Note: the PDK is modified. The flow below ran on IHP SG13G2 with a modified .lib file, in which the cells' delays, pin capacitances and power were randomly rescaled. The results are therefore not those of the original IHP SG13G2. The other PDK files (.lef, .gds, wire RC) are unchanged.

$ cat src/rtl/approx_arith_pkg.sv
// Shared constants and state encoding for the approximate divider.
// Widths match the 8x8 -> 16 approximate multiplier family this divider inverts.
package approx_arith_pkg;

  localparam int DIVIDEND_W = 16;
  localparam int DIVISOR_W  = 8;
  localparam int QUOT_W     = 8;

  localparam logic [QUOT_W-1:0] QUOT_SAT = 8'hFF;

  typedef logic [1:0] state_t;

  localparam state_t IDLE = 2'd0;
  localparam state_t BUSY = 2'd1;
  localparam state_t DONE = 2'd2;

endpackage

$ cat src/rtl/div_restoring_step.sv
// One combinational restoring-division step: shift in a dividend bit,
// then subtract the divisor if it fits.
module div_restoring_step
  import approx_arith_pkg::*;
(
  input  logic [DIVISOR_W:0]   r,
  input  logic                 bit_in,
  input  logic [DIVISOR_W-1:0] divisor,
  output logic [DIVISOR_W:0]   r_next,
  output logic                 qbit
);

  logic [DIVISOR_W:0] r_shift;
  logic [DIVISOR_W:0] diff;

  // The residue is always below the divisor, so the 9-bit shift never loses a set bit.
  assign r_shift = (r << 1) | {{DIVISOR_W{1'b0}}, bit_in};
  assign diff    = r_shift - {1'b0, divisor};
  assign qbit    = (r_shift >= {1'b0, divisor});
  assign r_next  = qbit ? diff : r_shift;

endmodule

$ cat src/rtl/approx_divider16by8.sv
// Iterative 16/8 restoring divider with optional quotient-LSB truncation.
// Define DIV_EARLY_TERM_EN to finish trivial divisions (x/1, 0/y) in one cycle.
module approx_divider16by8
  import approx_arith_pkg::*;
#(
  parameter int APPROX_LSB = 0
) (
  input  logic                  clk,
  input  logic                  rst,
  input  logic                  in_valid,
  output logic                  in_ready,
  input  logic [DIVIDEND_W-1:0] dividend,
  input  logic [DIVISOR_W-1:0]  divisor,
  output logic                  out_valid,
  input  logic                  out_ready,
  output logic [QUOT_W-1:0]     quotient,
  output logic [DIVISOR_W-1:0]  remainder,
  output logic                  div_by_zero,
  output logic                  overflow
);

  localparam int N_STEPS = 8 - APPROX_LSB;
  localparam logic [3:0] LAST_STEP = 4'(N_STEPS - 1);

  state_t               state;
  logic [DIVISOR_W:0]   r_q;
  logic [7:0]           dlo_q;
  logic [DIVISOR_W-1:0] dvs_q;
  logic [QUOT_W-1:0]    qacc_q;
  logic [3:0]           step_q;

  logic [DIVISOR_W:0]   r_next;
  logic                 qbit;
  logic [QUOT_W-1:0]    q_next;
  logic [7:0]           hb;
  logic                 accept;
  logic                 early;

  div_restoring_step u_step (
    .r       (r_q),
    .bit_in  (dlo_q[7]),
    .divisor (dvs_q),
    .r_next  (r_next),
    .qbit    (qbit)
  );

  assign hb        = dividend[15:8];
  assign in_ready  = (state == IDLE) && !rst;
  assign accept    = in_valid && in_ready;
  assign out_valid = (state == DONE);
  assign q_next    = (qacc_q << 1) | {{(QUOT_W-1){1'b0}}, qbit};

`ifdef DIV_EARLY_TERM_EN
  assign early = (dividend == '0) || ((divisor == 8'd1) && (hb == 8'd0));
`else
  assign early = 1'b0;
`endif

  // NOTE: all state, including the datapath registers, uses non-blocking
  // assignments and a synchronous reset so an aborted division leaves nothing behind.
  always_ff @(posedge clk) begin
    if (rst) begin
      state       <= IDLE;
      quotient    <= '0;
      remainder   <= '0;
      div_by_zero <= 1'b0;
      overflow    <= 1'b0;
      r_q         <= '0;
      dlo_q       <= '0;
      dvs_q       <= '0;
      qacc_q      <= '0;
      step_q      <= '0;
    end else begin
      case (state)
        IDLE: begin
          if (accept) begin
            if (divisor == '0) begin
              quotient    <= QUOT_SAT;
              remainder   <= dividend[7:0];
              div_by_zero <= 1'b1;
              overflow    <= 1'b0;
              state       <= DONE;
            end else if (hb >= divisor) begin
              quotient    <= QUOT_SAT;
              remainder   <= dividend[7:0];
              div_by_zero <= 1'b0;
              overflow    <= 1'b1;
              state       <= DONE;
            end else if (early) begin
              // x/1 with a zero high byte, or 0/y: the low byte is the exact quotient.
              quotient    <= dividend[7:0];
              remainder   <= '0;
              div_by_zero <= 1'b0;
              overflow    <= 1'b0;
              state       <= DONE;
            end else begin
              r_q    <= {1'b0, hb};
              dlo_q  <= dividend[7:0];
              dvs_q  <= divisor;
              qacc_q <= '0;
              step_q <= '0;
              state  <= BUSY;
            end
          end
        end
        BUSY: begin
          r_q    <= r_next;
          dlo_q  <= dlo_q << 1;
          qacc_q <= q_next;
          step_q <= step_q + 4'd1;
          if (step_q == LAST_STEP) begin
            quotient    <= q_next << APPROX_LSB;
            remainder   <= (APPROX_LSB == 0) ? r_next[DIVISOR_W-1:0] : '0;
            div_by_zero <= 1'b0;
            overflow    <= 1'b0;
            state       <= DONE;
          end
        end
        DONE: begin
          if (out_ready) state <= IDLE;
        end
        default: state <= IDLE;
      endcase
    end
  end

endmodule

$ cat config.mk
export PLATFORM = ihp-sg13g2
export DESIGN_NAME = approx_divider16by8
export DESIGN_NICKNAME = d
export VERILOG_FILES = /design/src/rtl/approx_arith_pkg.sv /design/src/rtl/div_restoring_step.sv /design/src/rtl/approx_divider16by8.sv
export SDC_FILE = /design/constraint.sdc
export NUM_CORES = 1
export LEC_CHECK = 0
export BUFFER_PORTS_ARGS = -buffer_cell sg13g2_buf_4
export CORE_MARGIN = 30
export CORE_UTILIZATION = 50
export CTS_CLUSTER_DIAMETER = 50
export DETAILED_ROUTE_END_ITERATION = 8
export HOLD_SLACK_MARGIN = 0.15
export LIB_FILES = /design/modified/sg13g2_stdcell_typ_1p20V_25C.lib
export PLACE_DENSITY = 0.75
export SKIP_LAST_GASP = 1
export SLEW_MARGIN = 20
export SYNTH_ARGS = -nofsm -noshare
export SYNTH_HDL_FRONTEND = slang
export SYNTH_SLANG_ARGS = --single-unit
export TNS_END_PERCENT = 100
$ cat constraint.sdc
create_clock -name clk -period 1.1 [get_ports clk]
set_input_delay 0.11 -clock clk [delete_from_list [all_inputs] [get_ports clk]]
set_output_delay 0.11 -clock clk [all_outputs]
set_load 0.005 [all_outputs]
$ cat ihp-sg13g2_excerpts/config.mk
# From ihp-sg13g2/config.mk (excerpt)
# The design's config.mk overrides what is set with ?=.
export DONT_USE_CELLS += \
sg13g2_lgcp_1 \
sg13g2_sighold \
sg13g2_slgcp_1 \
sg13g2_dfrbp_2
export MIN_ROUTING_LAYER    ?= Metal2
export MAX_ROUTING_LAYER    ?= Metal5
$ cat ihp-sg13g2_excerpts/tech.lef
# From ihp-sg13g2/lef/sg13g2_tech.lef (excerpt)
LAYER Metal1
  TYPE ROUTING ;
  DIRECTION HORIZONTAL ;
  PITCH 0.42 ;
  WIDTH 0.16 ;
END Metal1
LAYER Metal2
  TYPE ROUTING ;
  DIRECTION VERTICAL ;
  PITCH 0.48 ;
  WIDTH 0.20 ;
END Metal2
LAYER Metal3
  TYPE ROUTING ;
  DIRECTION HORIZONTAL ;
  PITCH 0.42 ;
  WIDTH 0.20 ;
END Metal3
LAYER Metal4
  TYPE ROUTING ;
  DIRECTION VERTICAL ;
  PITCH 0.48 ;
  WIDTH 0.20 ;
END Metal4
LAYER Metal5
  TYPE ROUTING ;
  DIRECTION HORIZONTAL ;
  PITCH 0.42 ;
  WIDTH 0.20 ;
END Metal5
# From ihp-sg13g2/lef/sg13g2_stdcell.lef (excerpt)
SITE CoreSite
  CLASS CORE ;
  SIZE 0.48 BY 3.78 ;
END CoreSite
$ cat ihp-sg13g2_excerpts/setRC.tcl
# From ihp-sg13g2/setRC.tcl (excerpt)
# kohm/um and pF/um, for estimates until the routed wires are extracted.
set_layer_rc -layer Metal2 -resistance 2.53519E-03 -capacitance 1.69121E-04
set_layer_rc -layer Metal3 -resistance 1.54329E-03 -capacitance 1.82832E-04
set_layer_rc -layer Metal4 -resistance 6.31424E-04 -capacitance 1.66454E-04
set_layer_rc -layer Metal5 -resistance 6.84051E-04 -capacitance 8.57431E-05
set_wire_rc -signal -resistance 2.07259E-03 -capacitance 1.73072E-04
set_wire_rc -clock -resistance 2.48603E-03 -capacitance 1.44812E-04
$ cat ihp-sg13g2_excerpts/modified/cells.lib
/* Modified .lib (not the original IHP SG13G2 values) */
/* An excerpt, not the whole library; the values are the modified ones that the flow read. It holds,
   for a selection of cell families, the type with the most instances after synthesis (run 1). Some
   cells of the worst setup path after synthesis (run 1) are included. Some of that path's arcs have
   their delay table, with only the index points near the path's slews and loads. Where several
   tables fit an arc's edges, the slowest sets its delay; tables that set no delay on this path are
   left out. Further tables are examples, with their first few index points only. Everything else is
   left out. */
/* /design/modified/sg13g2_stdcell_typ_1p20V_25C.lib (modified) */
library (sg13g2_stdcell_typ_1p20V_25C) {
  delay_model : table_lookup;
  capacitive_load_unit (1,pf);
  leakage_power_unit : "1pW";
  time_unit : "1ns";
  voltage_unit : "1V";
  input_threshold_pct_fall : 50;
  input_threshold_pct_rise : 50;
  nom_voltage : 1.2;
  output_threshold_pct_fall : 50;
  output_threshold_pct_rise : 50;
  slew_lower_threshold_pct_fall : 20;
  slew_lower_threshold_pct_rise : 20;
  slew_upper_threshold_pct_fall : 80;
  slew_upper_threshold_pct_rise : 80;
  power_lut_template (POWER_7x7ds1) {
    variable_1 : input_transition_time;
    variable_2 : total_output_net_capacitance;
  }
  lu_table_template (TIMING_DELAY_7x7ds1) {
    variable_1 : input_net_transition;
    variable_2 : total_output_net_capacitance;
  }
  power_lut_template (passive_POWER_7x1ds1) {
    variable_1 : input_transition_time;
  }
  cell (sg13g2_a21oi_1) {
    area : 9.072;
    cell_leakage_power : 147.675;
    pin (Y) {
      direction : "output";
      function : "!((A1*A2)+B1)";
      internal_power () {
        related_pin : "B1";
        rise_power (POWER_7x7ds1) {
          index_1 ("0.0186, 0.0966");
          index_2 ("0.001, 0.0234, 0.039");
          values ( \
            "0.00390246, 0.00468108, 0.00460926", \
            "0.00379902, 0.00424802, 0.0043316" \
          );
        }
      }
    }
    pin (A1) {
      direction : "input";
      capacitance : 0.00226044;
    }
    pin (A2) {
      direction : "input";
      capacitance : 0.00228712;
    }
    pin (B1) {
      direction : "input";
      capacitance : 0.00215872;
    }
  }
  cell (sg13g2_a221oi_1) {
    area : 14.5152;
    pin (Y) {
      direction : "output";
      function : "!((A1*A2)+(B1*B2)+C1)";
      timing () {
        related_pin : "C1";
        timing_sense : negative_unate;
        timing_type : combinational;
        when : "(!A1 * !A2 * B1 * !B2)";
        cell_fall (TIMING_DELAY_7x7ds1) {
          index_1 ("0.0186, 0.0966, 0.174");
          index_2 ("0.001, 0.0234, 0.039");
          values ( \
            "0.0229012, 0.0697598, 0.101307", \
            "0.045724, 0.11215, 0.146224", \
            "0.0580517, 0.144096, 0.183931" \
          );
        }
      }
    }
    pin (A1) {
      direction : "input";
      capacitance : 0.00222491;
    }
    pin (A2) {
      direction : "input";
      capacitance : 0.00225185;
    }
    pin (B1) {
      direction : "input";
      capacitance : 0.0021934;
    }
    pin (B2) {
      direction : "input";
      capacitance : 0.00226544;
    }
    pin (C1) {
      direction : "input";
      capacitance : 0.00214193;
    }
  }
  cell (sg13g2_and2_1) {
    area : 9.072;
    cell_leakage_power : 202.287;
    pin (X) {
      direction : "output";
      function : "(A*B)";
      timing () {
        related_pin : "A";
        timing_sense : positive_unate;
        timing_type : combinational;
        cell_rise (TIMING_DELAY_7x7ds1) {
          index_1 ("0.0186, 0.0966, 0.174");
          index_2 ("0.001, 0.0234");
          values ( \
            "0.0603307, 0.122925", \
            "0.0896234, 0.153103", \
            "0.108846, 0.173077" \
          );
        }
      }
    }
    pin (A) {
      direction : "input";
      capacitance : 0.00223745;
    }
    pin (B) {
      direction : "input";
      capacitance : 0.00223179;
    }
  }
  cell (sg13g2_buf_1) {
    area : 7.2576;
    cell_leakage_power : 113.627;
    pin (X) {
      direction : "output";
      function : "A";
      timing () {
        related_pin : "A";
        timing_sense : positive_unate;
        timing_type : combinational;
        cell_rise (TIMING_DELAY_7x7ds1) {
          index_1 ("0.0186, 0.0966, 0.174");
          index_2 ("0.001, 0.0234, 0.039");
          values ( \
            "0.053677, 0.12454, 0.171602", \
            "0.0896122, 0.161166, 0.208305", \
            "0.112091, 0.184441, 0.23149" \
          );
        }
      }
    }
    pin (A) {
      direction : "input";
      capacitance : 0.00165227;
    }
  }
  cell (sg13g2_dfrbpq_1) {
    area : 48.9888;
    cell_leakage_power : 464.57;
    pin (Q) {
      direction : "output";
      function : "IQ";
      timing () {
        related_pin : "CLK";
        timing_sense : non_unate;
        timing_type : rising_edge;
        cell_rise (TIMING_DELAY_7x7ds1) {
          index_1 ("0.0186, 0.0966, 0.174");
          index_2 ("0.001, 0.0234");
          values ( \
            "0.151623, 0.214909", \
            "0.188067, 0.251911", \
            "0.212965, 0.276693" \
          );
        }
      }
    }
    pin (CLK) {
      direction : "input";
      capacitance : 0.00249271;
      internal_power () {
        rise_power (passive_POWER_7x1ds1) {
          index_1 ("0.0186, 0.0966");
          values ( \
            "0.0164597, 0.0158841" \
          );
        }
      }
    }
    pin (D) {
      direction : "input";
      capacitance : 0.00127766;
    }
    pin (RESET_B) {
      direction : "input";
      capacitance : 0.00457799;
    }
    ff (IQ,IQN) {
      clear : "RESET_B'";
      clocked_on : "CLK";
      next_state : "D";
    }
  }
  cell (sg13g2_inv_1) {
    area : 5.4432;
    cell_leakage_power : 88.8345;
    pin (Y) {
      direction : "output";
      function : "!(A)";
      timing () {
        related_pin : "A";
        timing_sense : negative_unate;
        timing_type : combinational;
        cell_rise (TIMING_DELAY_7x7ds1) {
          index_1 ("0.0186, 0.0966, 0.174");
          index_2 ("0.001, 0.0234, 0.039");
          values ( \
            "0.0176856, 0.0730113, 0.110198", \
            "0.0342567, 0.109546, 0.148214", \
            "0.042535, 0.138486, 0.181664" \
          );
        }
      }
    }
    pin (A) {
      direction : "input";
      capacitance : 0.00194987;
    }
  }
  cell (sg13g2_mux2_1) {
    area : 18.144;
    cell_leakage_power : 347.338;
    pin (X) {
      direction : "output";
      function : "(!S*A0)+(S*A1)";
      timing () {
        related_pin : "A0";
        timing_sense : positive_unate;
        timing_type : combinational;
        cell_rise (TIMING_DELAY_7x7ds1) {
          index_1 ("0.0186, 0.0966, 0.174");
          index_2 ("0.001, 0.0234, 0.039");
          values ( \
            "0.0606548, 0.114873, 0.148953", \
            "0.08792, 0.142394, 0.176548", \
            "0.106474, 0.161633, 0.195897" \
          );
        }
      }
    }
    pin (A0) {
      direction : "input";
      capacitance : 0.00250249;
    }
    pin (A1) {
      direction : "input";
      capacitance : 0.00259615;
    }
    pin (S) {
      direction : "input";
      capacitance : 0.00454528;
    }
  }
  cell (sg13g2_nand2_1) {
    area : 7.2576;
    cell_leakage_power : 135.68;
    pin (Y) {
      direction : "output";
      function : "!(A*B)";
      timing () {
        related_pin : "A";
        timing_sense : negative_unate;
        timing_type : combinational;
        cell_rise (TIMING_DELAY_7x7ds1) {
          index_1 ("0.0186, 0.0966");
          index_2 ("0.001, 0.0234, 0.039");
          values ( \
            "0.0233995, 0.0894661, 0.133999", \
            "0.0450168, 0.133398, 0.17952" \
          );
        }
      }
      internal_power () {
        related_pin : "B";
        rise_power (POWER_7x7ds1) {
          index_1 ("0.0186, 0.0966, 0.174");
          index_2 ("0.001, 0.0234");
          values ( \
            "0.00251278, 0.00270283", \
            "0.00231626, 0.00252747", \
            "0.00246613, 0.00244804" \
          );
        }
      }
    }
    pin (A) {
      direction : "input";
      capacitance : 0.00193357;
    }
    pin (B) {
      direction : "input";
      capacitance : 0.00199534;
    }
  }
  cell (sg13g2_nor2b_1) {
    area : 9.072;
    pin (Y) {
      direction : "output";
      function : "!(A+!B_N)";
      timing () {
        related_pin : "B_N";
        timing_sense : positive_unate;
        timing_type : combinational;
        cell_rise (TIMING_DELAY_7x7ds1) {
          index_1 ("0.0186, 0.0966, 0.174");
          index_2 ("0.001, 0.0234");
          values ( \
            "0.0668583, 0.188975", \
            "0.098049, 0.220396", \
            "0.1181, 0.240615" \
          );
        }
      }
    }
    pin (A) {
      direction : "input";
      capacitance : 0.0019295;
    }
    pin (B_N) {
      direction : "input";
      capacitance : 0.00149551;
    }
  }
  cell (sg13g2_nor3_1) {
    area : 9.072;
    cell_leakage_power : 81.7723;
    pin (Y) {
      direction : "output";
      function : "!(A+B+C)";
    }
    pin (A) {
      direction : "input";
      capacitance : 0.00198725;
    }
    pin (B) {
      direction : "input";
      capacitance : 0.00199469;
    }
    pin (C) {
      direction : "input";
      capacitance : 0.00191318;
    }
  }
  cell (sg13g2_o21ai_1) {
    area : 9.072;
    cell_leakage_power : 195.026;
    pin (Y) {
      direction : "output";
      function : "!((A1+A2)*B1)";
      timing () {
        related_pin : "A1";
        timing_sense : negative_unate;
        timing_type : combinational;
        cell_fall (TIMING_DELAY_7x7ds1) {
          index_1 ("0.0966, 0.174");
          index_2 ("0.001, 0.0234, 0.039");
          values ( \
            "0.084194, 0.203038, 0.277995", \
            "0.103369, 0.237243, 0.315161" \
          );
        }
      }
    }
    pin (A1) {
      direction : "input";
      capacitance : 0.00340527;
    }
    pin (A2) {
      direction : "input";
      capacitance : 0.00337401;
    }
    pin (B1) {
      direction : "input";
      capacitance : 0.00324173;
    }
  }
  cell (sg13g2_or3_1) {
    area : 12.7008;
    cell_leakage_power : 113.388;
    pin (X) {
      direction : "output";
      function : "(A+B+C)";
      timing () {
        related_pin : "A";
        timing_sense : positive_unate;
        timing_type : combinational;
        cell_rise (TIMING_DELAY_7x7ds1) {
          index_1 ("0.0186, 0.0966");
          index_2 ("0.001, 0.0234, 0.039");
          values ( \
            "0.0639108, 0.130875, 0.174148", \
            "0.104388, 0.171742, 0.214976" \
          );
        }
      }
    }
    pin (A) {
      direction : "input";
      capacitance : 0.00173813;
    }
    pin (B) {
      direction : "input";
      capacitance : 0.00169351;
    }
    pin (C) {
      direction : "input";
      capacitance : 0.00161006;
    }
  }
  cell (sg13g2_tiehi) {
    area : 7.2576;
    cell_leakage_power : 94.6477;
    pin (L_HI) {
      direction : "output";
      function : "1";
    }
  }
  cell (sg13g2_xnor2_1) {
    area : 14.5152;
    cell_leakage_power : 167.5;
    pin (Y) {
      direction : "output";
      function : "!(A^B)";
    }
    pin (A) {
      direction : "input";
      capacitance : 0.00421634;
    }
    pin (B) {
      direction : "input";
      capacitance : 0.00381623;
    }
  }
  cell (sg13g2_xor2_1) {
    area : 14.5152;
    pin (X) {
      direction : "output";
      function : "(A^B)";
      timing () {
        related_pin : "B";
        timing_sense : positive_unate;
        timing_type : combinational;
        when : "!A";
        cell_fall (TIMING_DELAY_7x7ds1) {
          index_1 ("0.0186, 0.0966, 0.174");
          index_2 ("0.001, 0.0234");
          values ( \
            "0.0842031, 0.147551", \
            "0.116665, 0.181515", \
            "0.13877, 0.205252" \
          );
        }
      }
    }
    pin (A) {
      direction : "input";
      capacitance : 0.00430895;
    }
    pin (B) {
      direction : "input";
      capacitance : 0.00385171;
    }
  }
}
Results with the modified .lib:
# Use of the excerpt's cells after synthesis (run 1)
# synth_cell_usage
cell_type	n	area_um2
a21oi_1	64	580.6
dfrbpq_1	55	2694.4
nand2_1	53	384.7
o21ai_1	27	244.9
a221oi_1	20	290.3
nor3_1	20	181.4
nor2b_1	17	154.2
inv_1	17	92.5
buf_1	16	116.1
and2_1	9	81.6
mux2_1	4	72.6
xnor2_1	4	58.1
xor2_1	3	43.5
or3_1	2	25.4
tiehi	1	7.3
types not in the excerpt (17)	84	832.7
all cells	396	5860.4

# Cell delays on the worst setup path before layout (run 1)
# OpenSTA, ideal clock, no wires.
# synth_launch
path_type	register to register
launch_clk_at_ns	0.0000
# synth_arcs
cell_type	arc	edges	input_slew_ns	output_load_pF	arc_delay_ns	out_arrival_ns
dfrbpq_1	CLK to Q	rise to rise	0.0000	0.0158	0.1845	0.1845
nor2b_1	B_N to Y	rise to rise	0.0716	0.0064	0.1174	0.3020
a221oi_1	C1 to Y	rise to fall	0.0697	0.0045	0.0471	0.3491
a221oi_1	B2 to Y	fall to rise	0.0726	0.0153	0.2327	0.5817
a221oi_1	A2 to Y	rise to fall	0.2351	0.0038	0.1286	0.7103
xor2_1	B to X	fall to fall	0.0877	0.0032	0.1193	0.8296
o21ai_1	A2 to Y	fall to rise	0.0580	0.0057	0.1233	0.9529
o21ai_1	A1 to Y	rise to fall	0.1119	0.0013	0.0895	1.0424
# synth_path_end
arrival_time_ns	1.0424
t_required_ns	0.9773
path_slack_ns	-0.0652

Results with the modified .lib:
==> metrics.txt, run 1 <==
vias per cell=5.73; largest family of logic cells by synthesized area=simple AND/OR/NAND/NOR gates; Hold Startpoint=dividend[15]; vias in the first global route=3,644; RSZ-0062 raised after global routing=yes; share of post-route cells with drive strength above 1=19.2%; Clock Path Buffers=2; Final Cell Area=0.00871 mm2; final wirelength=roughly 15,000 um; width of the die=168 um; FP Rows=28; Worst setup EP type=flop; Root Buffer=buf_4; f_max=725 MHz; CP most frequent cell=a221oi_1; DRC viols=0; core area=0.0114 mm2; reg2reg start=dvs_q[0]; DP Worst Slack=-0.282 ns; Synth cell types=32; Slew headroom=89.8%; largest net degree at the start of global routing=9; Buffers on Ports=47; final worst slack=-0.279 ns; antenna-violating nets left=0; Max VDD drop=between 8000 and 9000 uV; Final setup viols=26; Final Slew Violations=0; Mapped Area=roughly 0.006 mm2; xor/xnor cell area share of the yosys netlist=1.73%; first-pass GRT wire length=between 20,000 and 25,000 um; FF-to-FF setup slack=-0.28 ns; post-synthesis simple-gate area fraction=24.8%; fin crit period=roughly 1.4 ns; WL/cell=23.1 um; Post-Synthesis Cells=396; CP required=1.24 ns; syn avg cell area=~15 um2; Design Power=6280 uW; Worst-Skew Late Latency=0.25 ns; largest delay contributor family on the critical path=compound AO/OA/AOI/OAI gates; Yosys warning count=1; cell count of the worst hold path=4; Total GRT Usage=6.98%; Clock transition at path regs=0.06 ns; Final nets=675; Hold Fails Final Rpt=0; Sink Count=55; ANT cells=0; R2R cell count=9; Pre-antenna DRT Iters=5; Initial Util=51.3%; part of the cycle the worst path needs=125%; initial detailed-routing violation count=167; initial antenna violation count=0; CP arrival=1.52 ns; skew final=0.00697 ns; Register Area=0.00270 mm2; Max-Cap Viols=0; Slowest-stage cell, CP=a221oi_1; multi-input logic area=~0.003 mm2; r2r endpoint=r_q[1]; startpoint types=flop; H-Tree Depth=3; end of the worst hold path=r_q[7]; detailed placement HPWL=11,300 um; post-synthesis compound-gate area fraction=20.5%; CP Class=reg2reg; hold_ws=~0.21 ns; worst path bufs/invs=2; #FFs+latches synth=55; GPL Wtd Cong=0.521; I/O pins=48; crit-path max FO=5; CTS Buf Count=9; Tap Count=0; actual slew at the worst max-slew pin=0.255 ns; final core utilization=between 70% and 80%; Die Area=0.0283 mm2; via count=approximately 3.7k; Syn-to-layout area delta=48.6%; TritonCTS clock tree=done; post-synthesis mux area share=approximately 1.2%; Seq/Total Area, Yosys=46.0%; fill count=between 500 and 600; Largest stage delay, worst path=between 0.2 and 0.25 ns; die height=about 170 um; hold crit path type=in2reg; max-fanout violation count=0; Critical Path, Cell by Cell=nor2b_2, a21oi_2, a221oi_1, buf_2, a221oi_1, xor2_1, o21ai_1, buf_1, a21oi_1; failing checks=negative setup slack; grt total ovfl=0; Area after DPL=approximately 0.0076 mm2; Leakage Power=0.315 uW; status=finished with violations; PD cells=a little over 700 mW/mm2
-- metrics by stage --
| step | TNS [ns] | instances |
|---|---|---|
| floorplan | -0.210 | 450 |
| global placement | -7.22 | 598 |
| detailed placement | -10.31 | 598 |
| CTS | -2.52 | 641 |
| global route | -6.20 | 646 |
| finish | -4.15 | 646 |
-- cells in the mapped netlist, drive strengths merged --
| cell | number | area [um2] |
|---|---|---|
| buf | 24 | 238 |
| inv | 17 | 92.5 |
| or3 | 2 | 25.4 |
| dfrbpq | 55 | 2690 |
| xnor2 | 4 | 58.1 |
| tiehi | 1 | 7.26 |
| nand3b | 1 | 12.7 |
| nand3 | 16 | 145 |
| nand2 | 53 | 385 |
| and3 | 3 | 38.1 |
| and2 | 9 | 81.6 |
| mux2 | 4 | 72.6 |
| a21oi | 66 | 610 |
| a21o | 2 | 25.4 |
| nor2 | 20 | 145 |
| or2 | 2 | 20.0 |
| nor2b | 18 | 167 |
| a221oi | 20 | 290 |
| a22oi | 3 | 32.5 |
| nor4 | 4 | 43.5 |
| nor3 | 20 | 181 |
| o21ai | 27 | 245 |
| xor2 | 3 | 43.5 |
| nand2b | 20 | 181 |
| and4 | 1 | 14.5 |
| nand4 | 1 | 10.9 |
-- flip-flops by register name, summed over array words and instances (netlist names), 2 cells and up --
signal,count
dvs_q,8
step_q,4
quotient,8
dlo_q,8
r_q,8
state,2
remainder,8
qacc_q,7
-- tightest hold or removal path, delay by kind of cell --
kind / cells / cell delay, ns
AO/OA/AOI/OAI: 2 / 0.17
buffers and inverters: 2 / 0.14
-- cell type report --
| class | instances | area share, % |
|---|---|---|
| tie | 55 | 4.58 |
| multi-input combinational | 299 | 34.5 |
| sequential | 55 | 31.0 |
| inverter | 17 | 1.06 |
| clock buffer | 10 | 1.67 |
| timing repair buffer | 210 | 27.2 |
-- placed cells by master, fill, tap and decap left out, types with 5 or more instances in the layout --
master           n
nand3_1         16
a21oi_1         58
inv_1           17
dfrbpq_1        51
a21oi_2          8
buf_1          113
dlygate4sd3_1   21
nor3_1           7
nor2b_2          5
nor2b_1         13
tiehi           55
o21ai_1         27
nand2_1         50
and2_1           9
nand2b_1        17
a221oi_1        20
nor2_1          19
buf_4           58
nor3_2          13
buf_2           12
buf_8           15
-- worst max-delay path by stage --
stage / start / to / slack [ns] / cells after the start
after floorplan: dvs_q[0] / remainder[1] / -0.06 / 7
after global placement: dvs_q[3] / remainder[3] / -0.20 / 8
after detailed placement: dvs_q[0] / r_q[5] / -0.28 / 8
after CTS: dvs_q[0] / r_q[5] / -0.21 / 8
after global routing: dvs_q[0] / r_q[1] / -0.35 / 9
final: dvs_q[0] / r_q[1] / -0.28 / 9
-- cell families (layout without fill, tap and decap cells) --
group / after synthesis / in the layout
AO/OA/AOI/OAI: 118 / 118
AND/OR/NAND/NOR: 170 / 170
XOR/XNOR: 7 / 7
multiplexers: 4 / 4
buffers and inverters: 41 / 237
flip-flops: 55 / 55
other: 1 / 55
-- what timing repair did --
| action | in CTS | in global routing |
|---|---|---|
| gates resized for setup | 30 | 42 |
| cloned | 0 | 0 |
| setup buffers | 18 | 9 |
| hold endpoints to repair | 22 | 2 |
| pin swaps | 26 | 26 |
| setup endpoints to repair | 46 | 52 |
| hold buffers | 19 | 2 |
-- metal layers --
layer   routed length, um  vias to the layer above  GRT usage, %  share of wire (%)
Metal2               7750                     1669          17.6                 52
Metal4                675                        4             0                4.5
Metal5                  8                        -             0              0.054
Metal3               6470                      140          11.1                 43
Metal1                  -                     1887             -                  -
-- power by group --
| group | total, uW | switching (uW) | internal [uW] |
|---|---|---|---|
| sequential | 4290 | 42.7 | 4240 |
| combinational | 1110 | 415 | 700 |
| clock | 875 | 407 | 468 |
| total | 6280 | 864 | 5410 |
No activity file was read; power rests on OpenSTA's default activity.
==> inputs of run 2 (changes only) <==
REMOVE_ABC_BUFFERS = 1   (was default)
Results with the modified .lib:
==> run 2 against run 1 <==
The run still ends with negative setup slack unresolved. Highest routed layer is now Metal4. Critical path depth is the same. Clock-buffer cell count unchanged. Clock power down 2%. Die area unchanged.
==> metrics.txt, run 2 (same netlist as run 1, synthesis figures left out) <==
Pre-antenna DRT Iters=4 (-1); initial detailed-routing violation count=325 (+95%); hold crit path type=in2reg; sw frac=13.4% (-0.32 points); I/O pins=48 (unchanged); final wirelength=15,000 um (+0.50%); Clock Path Buffers=2 (unchanged); Hold Startpoint=dividend[8]; failing checks=negative setup slack; Slew headroom=91.7% (+1.9 points); placed insts=596 (-0.33%); Buffers on Ports=47 (unchanged); Critical Path, Cell by Cell=nor2b_1, or2_1, a221oi_1, buf_1, a21oi_2, and4_1, or3_1, buf_1, a21oi_2; crit-path max FO=4 (-1); worst path bufs/invs=2 (unchanged); TritonCTS clock tree=done; sw power=841 uW (-2.6%); actual slew at the worst max-slew pin=0.208 ns (-0.0477 ns); Final nets=670 (-0.74%); Final Cell Area=0.00863 mm2 (-0.94%); commonest non-fill, non-tap cells in the layout=103 x buf_1, 61 x a21oi_1, 58 x buf_4; fill count=498 (-2.9%); Max-Cap Viols=0 (unchanged); H-Tree Depth=3 (unchanged); skew final=0.00683 ns (-0.000140 ns); core area=0.0114 mm2 (unchanged); Clk pwr share=13.7% (-0.2 points); vias per cell=5.74 (+0.21%); Worst Setup SP=r_q[1]; via count=3,679 (-0.57%); largest delay contributor family on the critical path=simple AND/OR/NAND/NOR gates; logic gate share of total power=17.7% (about the same); Layout Cells excl Fill=641 (-0.77%); hold_ws=0.244 ns (+0.0359 ns); CP Class=reg2reg; largest net degree at the start of global routing=9 (unchanged); commonest non-fill, non-tap cell in the layout=buf_1; share of post-route cells with drive strength above 1=20.6% (+1.4 points); Initial Util=51.3% (unchanged); Reg power frac=68.6% (+0.3 points); Final Slew Violations=0 (unchanged); CP required=1.23 ns (about the same); Leakage Power=0.328 uW (+4.3%); WL/cell=23.4 um (+1.3%); initial antenna violation count=0 (unchanged); max-fanout violation count=0 (unchanged); Setup TNS=-3.68 ns (+0.475 ns); CP arrival=1.47 ns (-0.05 ns); final worst slack=-0.244 ns (+0.0352 ns); Final setup viols=26 (unchanged); part of the cycle the worst path needs=122% (-3.2 points); critical path depth=9 (unchanged); vias in the first global route=3,636 (-0.22%); Clock transition at path regs=0.05 ns (about the same); FP Rows=28 (unchanged); Sink Count=55 (unchanged); startpoint types=flop; Worst-Skew Late Latency=0.24 ns (about the same); width of the die=168 um (unchanged); Worst setup EP type=flop; Tap Count=0 (unchanged); RSZ-0062 raised after global routing=yes; f_max=744 MHz (+2.6%); grt total ovfl=0 (unchanged); status=finished with violations; Syn-to-layout area delta=47.2%; PD cells=726 mW/mm2 (+0.65%); ANT cells=0 (unchanged); Slowest-stage cell, CP=a221oi_1; GPL Wtd Cong=0.503 (-3.6%); Internal Power=5420 uW (about the same); reg2reg start=r_q[1]; antenna-violating nets left=0 (unchanged); Largest stage delay, worst path=0.21 ns (about the same); Die Area=0.0283 mm2 (unchanged); cell count of the worst hold path=5 (+1); Max VDD drop=9480 uV (+6.3%); Total GRT Usage=6.88% (-0.097 points); DP Worst Slack=-0.221 ns (+0.0618 ns); Hold Fails Final Rpt=0 (unchanged); fin crit period=1.34 ns (-0.0352 ns); Area after DPL=0.00762 mm2 (-0.26%); CTS Buf Count=9 (unchanged); R2R cell count=9 (unchanged); detailed placement HPWL=11,200 um (-1.1%); DRC viols=0 (unchanged); Root Buffer=buf_4; die height=168 um (unchanged); first-pass GRT wire length=22,600 um (-1.6%); FF-to-FF setup slack=-0.24 ns (+0.04 ns)
## run 2: cell count changes in the layout (fill, tap and decap cells not counted), sizes merged
| cell | change |
|---|---|
| buf | -6 |
| dlygate4sd3 | +1 |
## run 2: worst register-to-register path: stages, from the launching register on
cell and delay (ns):
dfrbpq_2 0.19, nor2b_1 0.07, or2_1 0.11, a221oi_1 0.21, buf_1 0.13, a21oi_2 0.08
and4_1 0.08, or3_1 0.19, buf_1 0.11, a21oi_2 0.05
## run 2: timing repair
item                                    CTS  global route
gates cloned                              0             0
setup buffers                             2            13
endpoints found under the setup margin   31            53
endpoints found under the hold margin    25             0
gates resized for setup                  23            51
hold buffers                             22             0
pin swaps                                15            24
## run 2: final timing paths
kind | to
max | r_q[3]
min reg2reg | dlo_q[6]
max reg2reg | r_q[3]
min | r_q[0]
## run 2: power by group through the flow
stage | registers (uW) | logic, uW | clock network (uW)
after global routing | 4300 | 1200 | 934
after global placement | 4340 | 851 | 0
final | 4290 | 1110 | 859
after detailed placement | 4340 | 865 | 0
after floorplan | 4340 | 412 | 0
after CTS | 4290 | 980 | 877
## run 2: layout make-up
class                           count  area, um2  share of cell area, %
Multi-Input combinational cell    299       3010                   34.9
Sequential cell                    55       2710                   31.4
Timing Repair Buffer              205       2270                   26.3
Tie cell                           55        399                   4.63
Clock buffer                       10        145                   1.68
Inverter                           17       92.5                   1.07
## run 2: per-stage QoR
stage / util (%) / total power, uW
3_3_place_gp: 66.6 / 5190
5_1_grt: 75.5 / 6430
4_1_cts: 72.3 / 6140
6_report: 75.5 / 6260
2_1_floorplan: - / 4750
3_5_place_dp: 66.6 / 5210
## run 2: per-layer routing
| layer | track usage [%] | vias up | wire (um) |
|---|---|---|---|
| Metal3 | 10.4 | 162 | 6040 |
| Metal1 | - | 1865 | - |
| Metal5 | 0 | - | 0 |
| Metal4 | 0.410 | 0 | 1060 |
| Metal2 | 17.5 | 1652 | 7890 |
==> inputs of run 3 (changes only) <==
CORE_UTILIZATION = 52   (was 50)
PLACE_DENSITY = 0.77   (was 0.75)
Results with the modified .lib:
==> run 3 against run 2 <==
The flow still finishes with violations (negative setup slack). Fmax down 0.84%. Sequential share of layout area down 1.1 points. Cell area is 3.4% higher. Clock skew shrank 0.00093 ns. Non-clock buffer count is 12 higher. Die area shrank 2.5%. Largest power group unchanged.
==> metrics.txt, run 3 (same netlist as run 1, synthesis figures left out) <==
part of the cycle the worst path needs=123% (+1.0 points); Pre-antenna DRT Iters=4 (unchanged); Root Buffer=buf_4; Area after DPL=0.00759 mm2 (-0.33%); die height=166 um (-1.3%); Initial Util=52.4% (+1.2 points); failing checks=negative setup slack; share of post-route cells with drive strength above 1=25.4% (+4.8 points); GR Util Metal3=10.1% (-0.28 points); first-pass GRT wire length=23,000 um (+1.7%); Final setup viols=36 (+38%); R2R cell count=8 (-1); WL/cell=24.6 um (+5.2%); CP Class=reg2reg; core area=0.0112 mm2 (-2.2%); final worst slack=-0.255 ns (-0.0114 ns); Total GRT Usage=7.18% (+0.30 points); Syn-to-layout area delta=52.2%; actual slew at the worst max-slew pin=0.283 ns (+0.0757 ns); I/O pins=48 (unchanged); antenna-violating nets left=0 (unchanged); initial antenna violation count=0 (unchanged); f_max=738 MHz (-0.84%); Max VDD drop=6420 uV (-32%); Worst setup EP type=flop; Hold Fails Final Rpt=0 (unchanged); fin crit period=1.36 ns (+0.0114 ns); grt total ovfl=0 (unchanged); Buffers on Ports=47 (unchanged); Worst Setup SP=dvs_q[1]; grt Metal2 use=19.5% (+1.9 points); initial detailed-routing violation count=349 (+7.4%); Final nets=682 (+1.8%); startpoint types=flop; status=finished with violations; RSZ-0062 raised after global routing=yes; Max-Cap Viols=0 (unchanged); GPL Wtd Cong=0.502 (-0.12%); skew final=0.00589 ns (-0.000933 ns); Final Slew Violations=0 (unchanged); width of the die=166 um (-1.3%); Sink Count=55 (unchanged); grt Metal4 use=0.240% (-0.17 points); H-Tree Depth=3 (unchanged); Layout Cells excl Fill=653 (+1.9%); commonest non-fill, non-tap cells in the layout=111 x buf_1, 57 x buf_4, 55 x tiehi; Tap Count=0 (unchanged); vias in the first global route=3,635 (-0.028%); TritonCTS clock tree=done; reg2reg start=dvs_q[1]; GR peak layer=Metal2; Die Area=0.0276 mm2 (-2.5%); CTS Buf Count=9 (unchanged); FP Rows=28 (unchanged); vias per cell=5.92 (+3.1%); hold_ws=0.168 ns (-0.0760 ns); Clock transition at path regs=0.05 ns (about the same); hold crit path type=in2reg; commonest non-fill, non-tap cell in the layout=buf_1; ANT cells=0 (unchanged); PD cells=716 mW/mm2 (-1.3%); cell count of the worst hold path=3 (-2); Slew headroom=88.7% (-3.0 points); Worst-Skew Late Latency=0.25 ns (about the same); max-fanout violation count=0 (unchanged); detailed placement HPWL=11,000 um (-2.0%); crit-path max FO=4 (unchanged); placed insts=593 (-0.50%); CP arrival=1.49 ns (+0.02 ns); Clock Path Buffers=2 (unchanged); Hold Startpoint=rst; Leakage Power=0.282 uW (-14%); Final Cell Area=0.00892 mm2 (+3.4%); CP required=1.24 ns (about the same); fill count=437 (-12%); via count=3,865 (+5.1%); largest net degree at the start of global routing=9 (unchanged); DRC viols=0 (unchanged); final wirelength=16,100 um (+7.2%)
[run 3: what timing repair did]
item	CTS	global route
pin swaps	30	50
gates resized for setup	24	94
setup endpoints to repair	31	56
hold buffers	23	0
hold endpoints to repair	26	0
setup buffers	18	15
[run 3: metrics by stage]
step	utilization (%)	TNS, ns	total power (uW)	worst slack, ns
3_5_place_dp	67.9	-9.51	5210	-0.247
5_1_grt	79.8	-6.50	6550	-0.334
4_1_cts	74.8	-2.71	6190	-0.220
2_1_floorplan	-	-7.34	4750	-0.344
3_3_place_gp	67.9	-8.20	5180	-0.261
6_report	79.8	-3.96	6380	-0.255
[run 3: final timing paths]
path                            slack, ns      endpoint
worst max-delay path                -0.26  remainder[4]
worst min-delay path                 0.17  remainder[0]
worst max register to register      -0.26  remainder[4]
worst min register to register       0.29   quotient[6]
[run 3: critical path, cell delays in order, from the launching register on]
cell and delay (ns):
dfrbpq_2 0.20, nor2b_1 0.15, buf_1 0.12, a221oi_1 0.06, a221oi_1 0.16, xor2_1 0.17, a21oi_1 0.07, nand3b_1 0.19
a21o_1 0.13
[run 3: cell type report]
type / count / area, um2 / area share (%)
Tie cell: 55 / 399 / 4.48
Timing Repair Buffer: 217 / 2430 / 27.2
Multi-Input combinational cell: 299 / 3150 / 35.3
Clock buffer: 10 / 145 / 1.63
Inverter: 17 / 92.5 / 1.04
Sequential cell: 55 / 2700 / 30.3
[run 3: layer usage]
layer,wire [um],vias up,share of wire [%]
Metal1,-,1900,-
Metal2,8500,1776,53
Metal3,6360,187,40
Metal4,1160,2,7.2
Metal5,42,-,0.26
[run 3: report_power, final]
| group | total [uW] | internal (uW) | switching (uW) |
|---|---|---|---|
| clock network | 866 | 468 | 399 |
| registers | 4290 | 4250 | 43.2 |
| logic | 1230 | 768 | 461 |
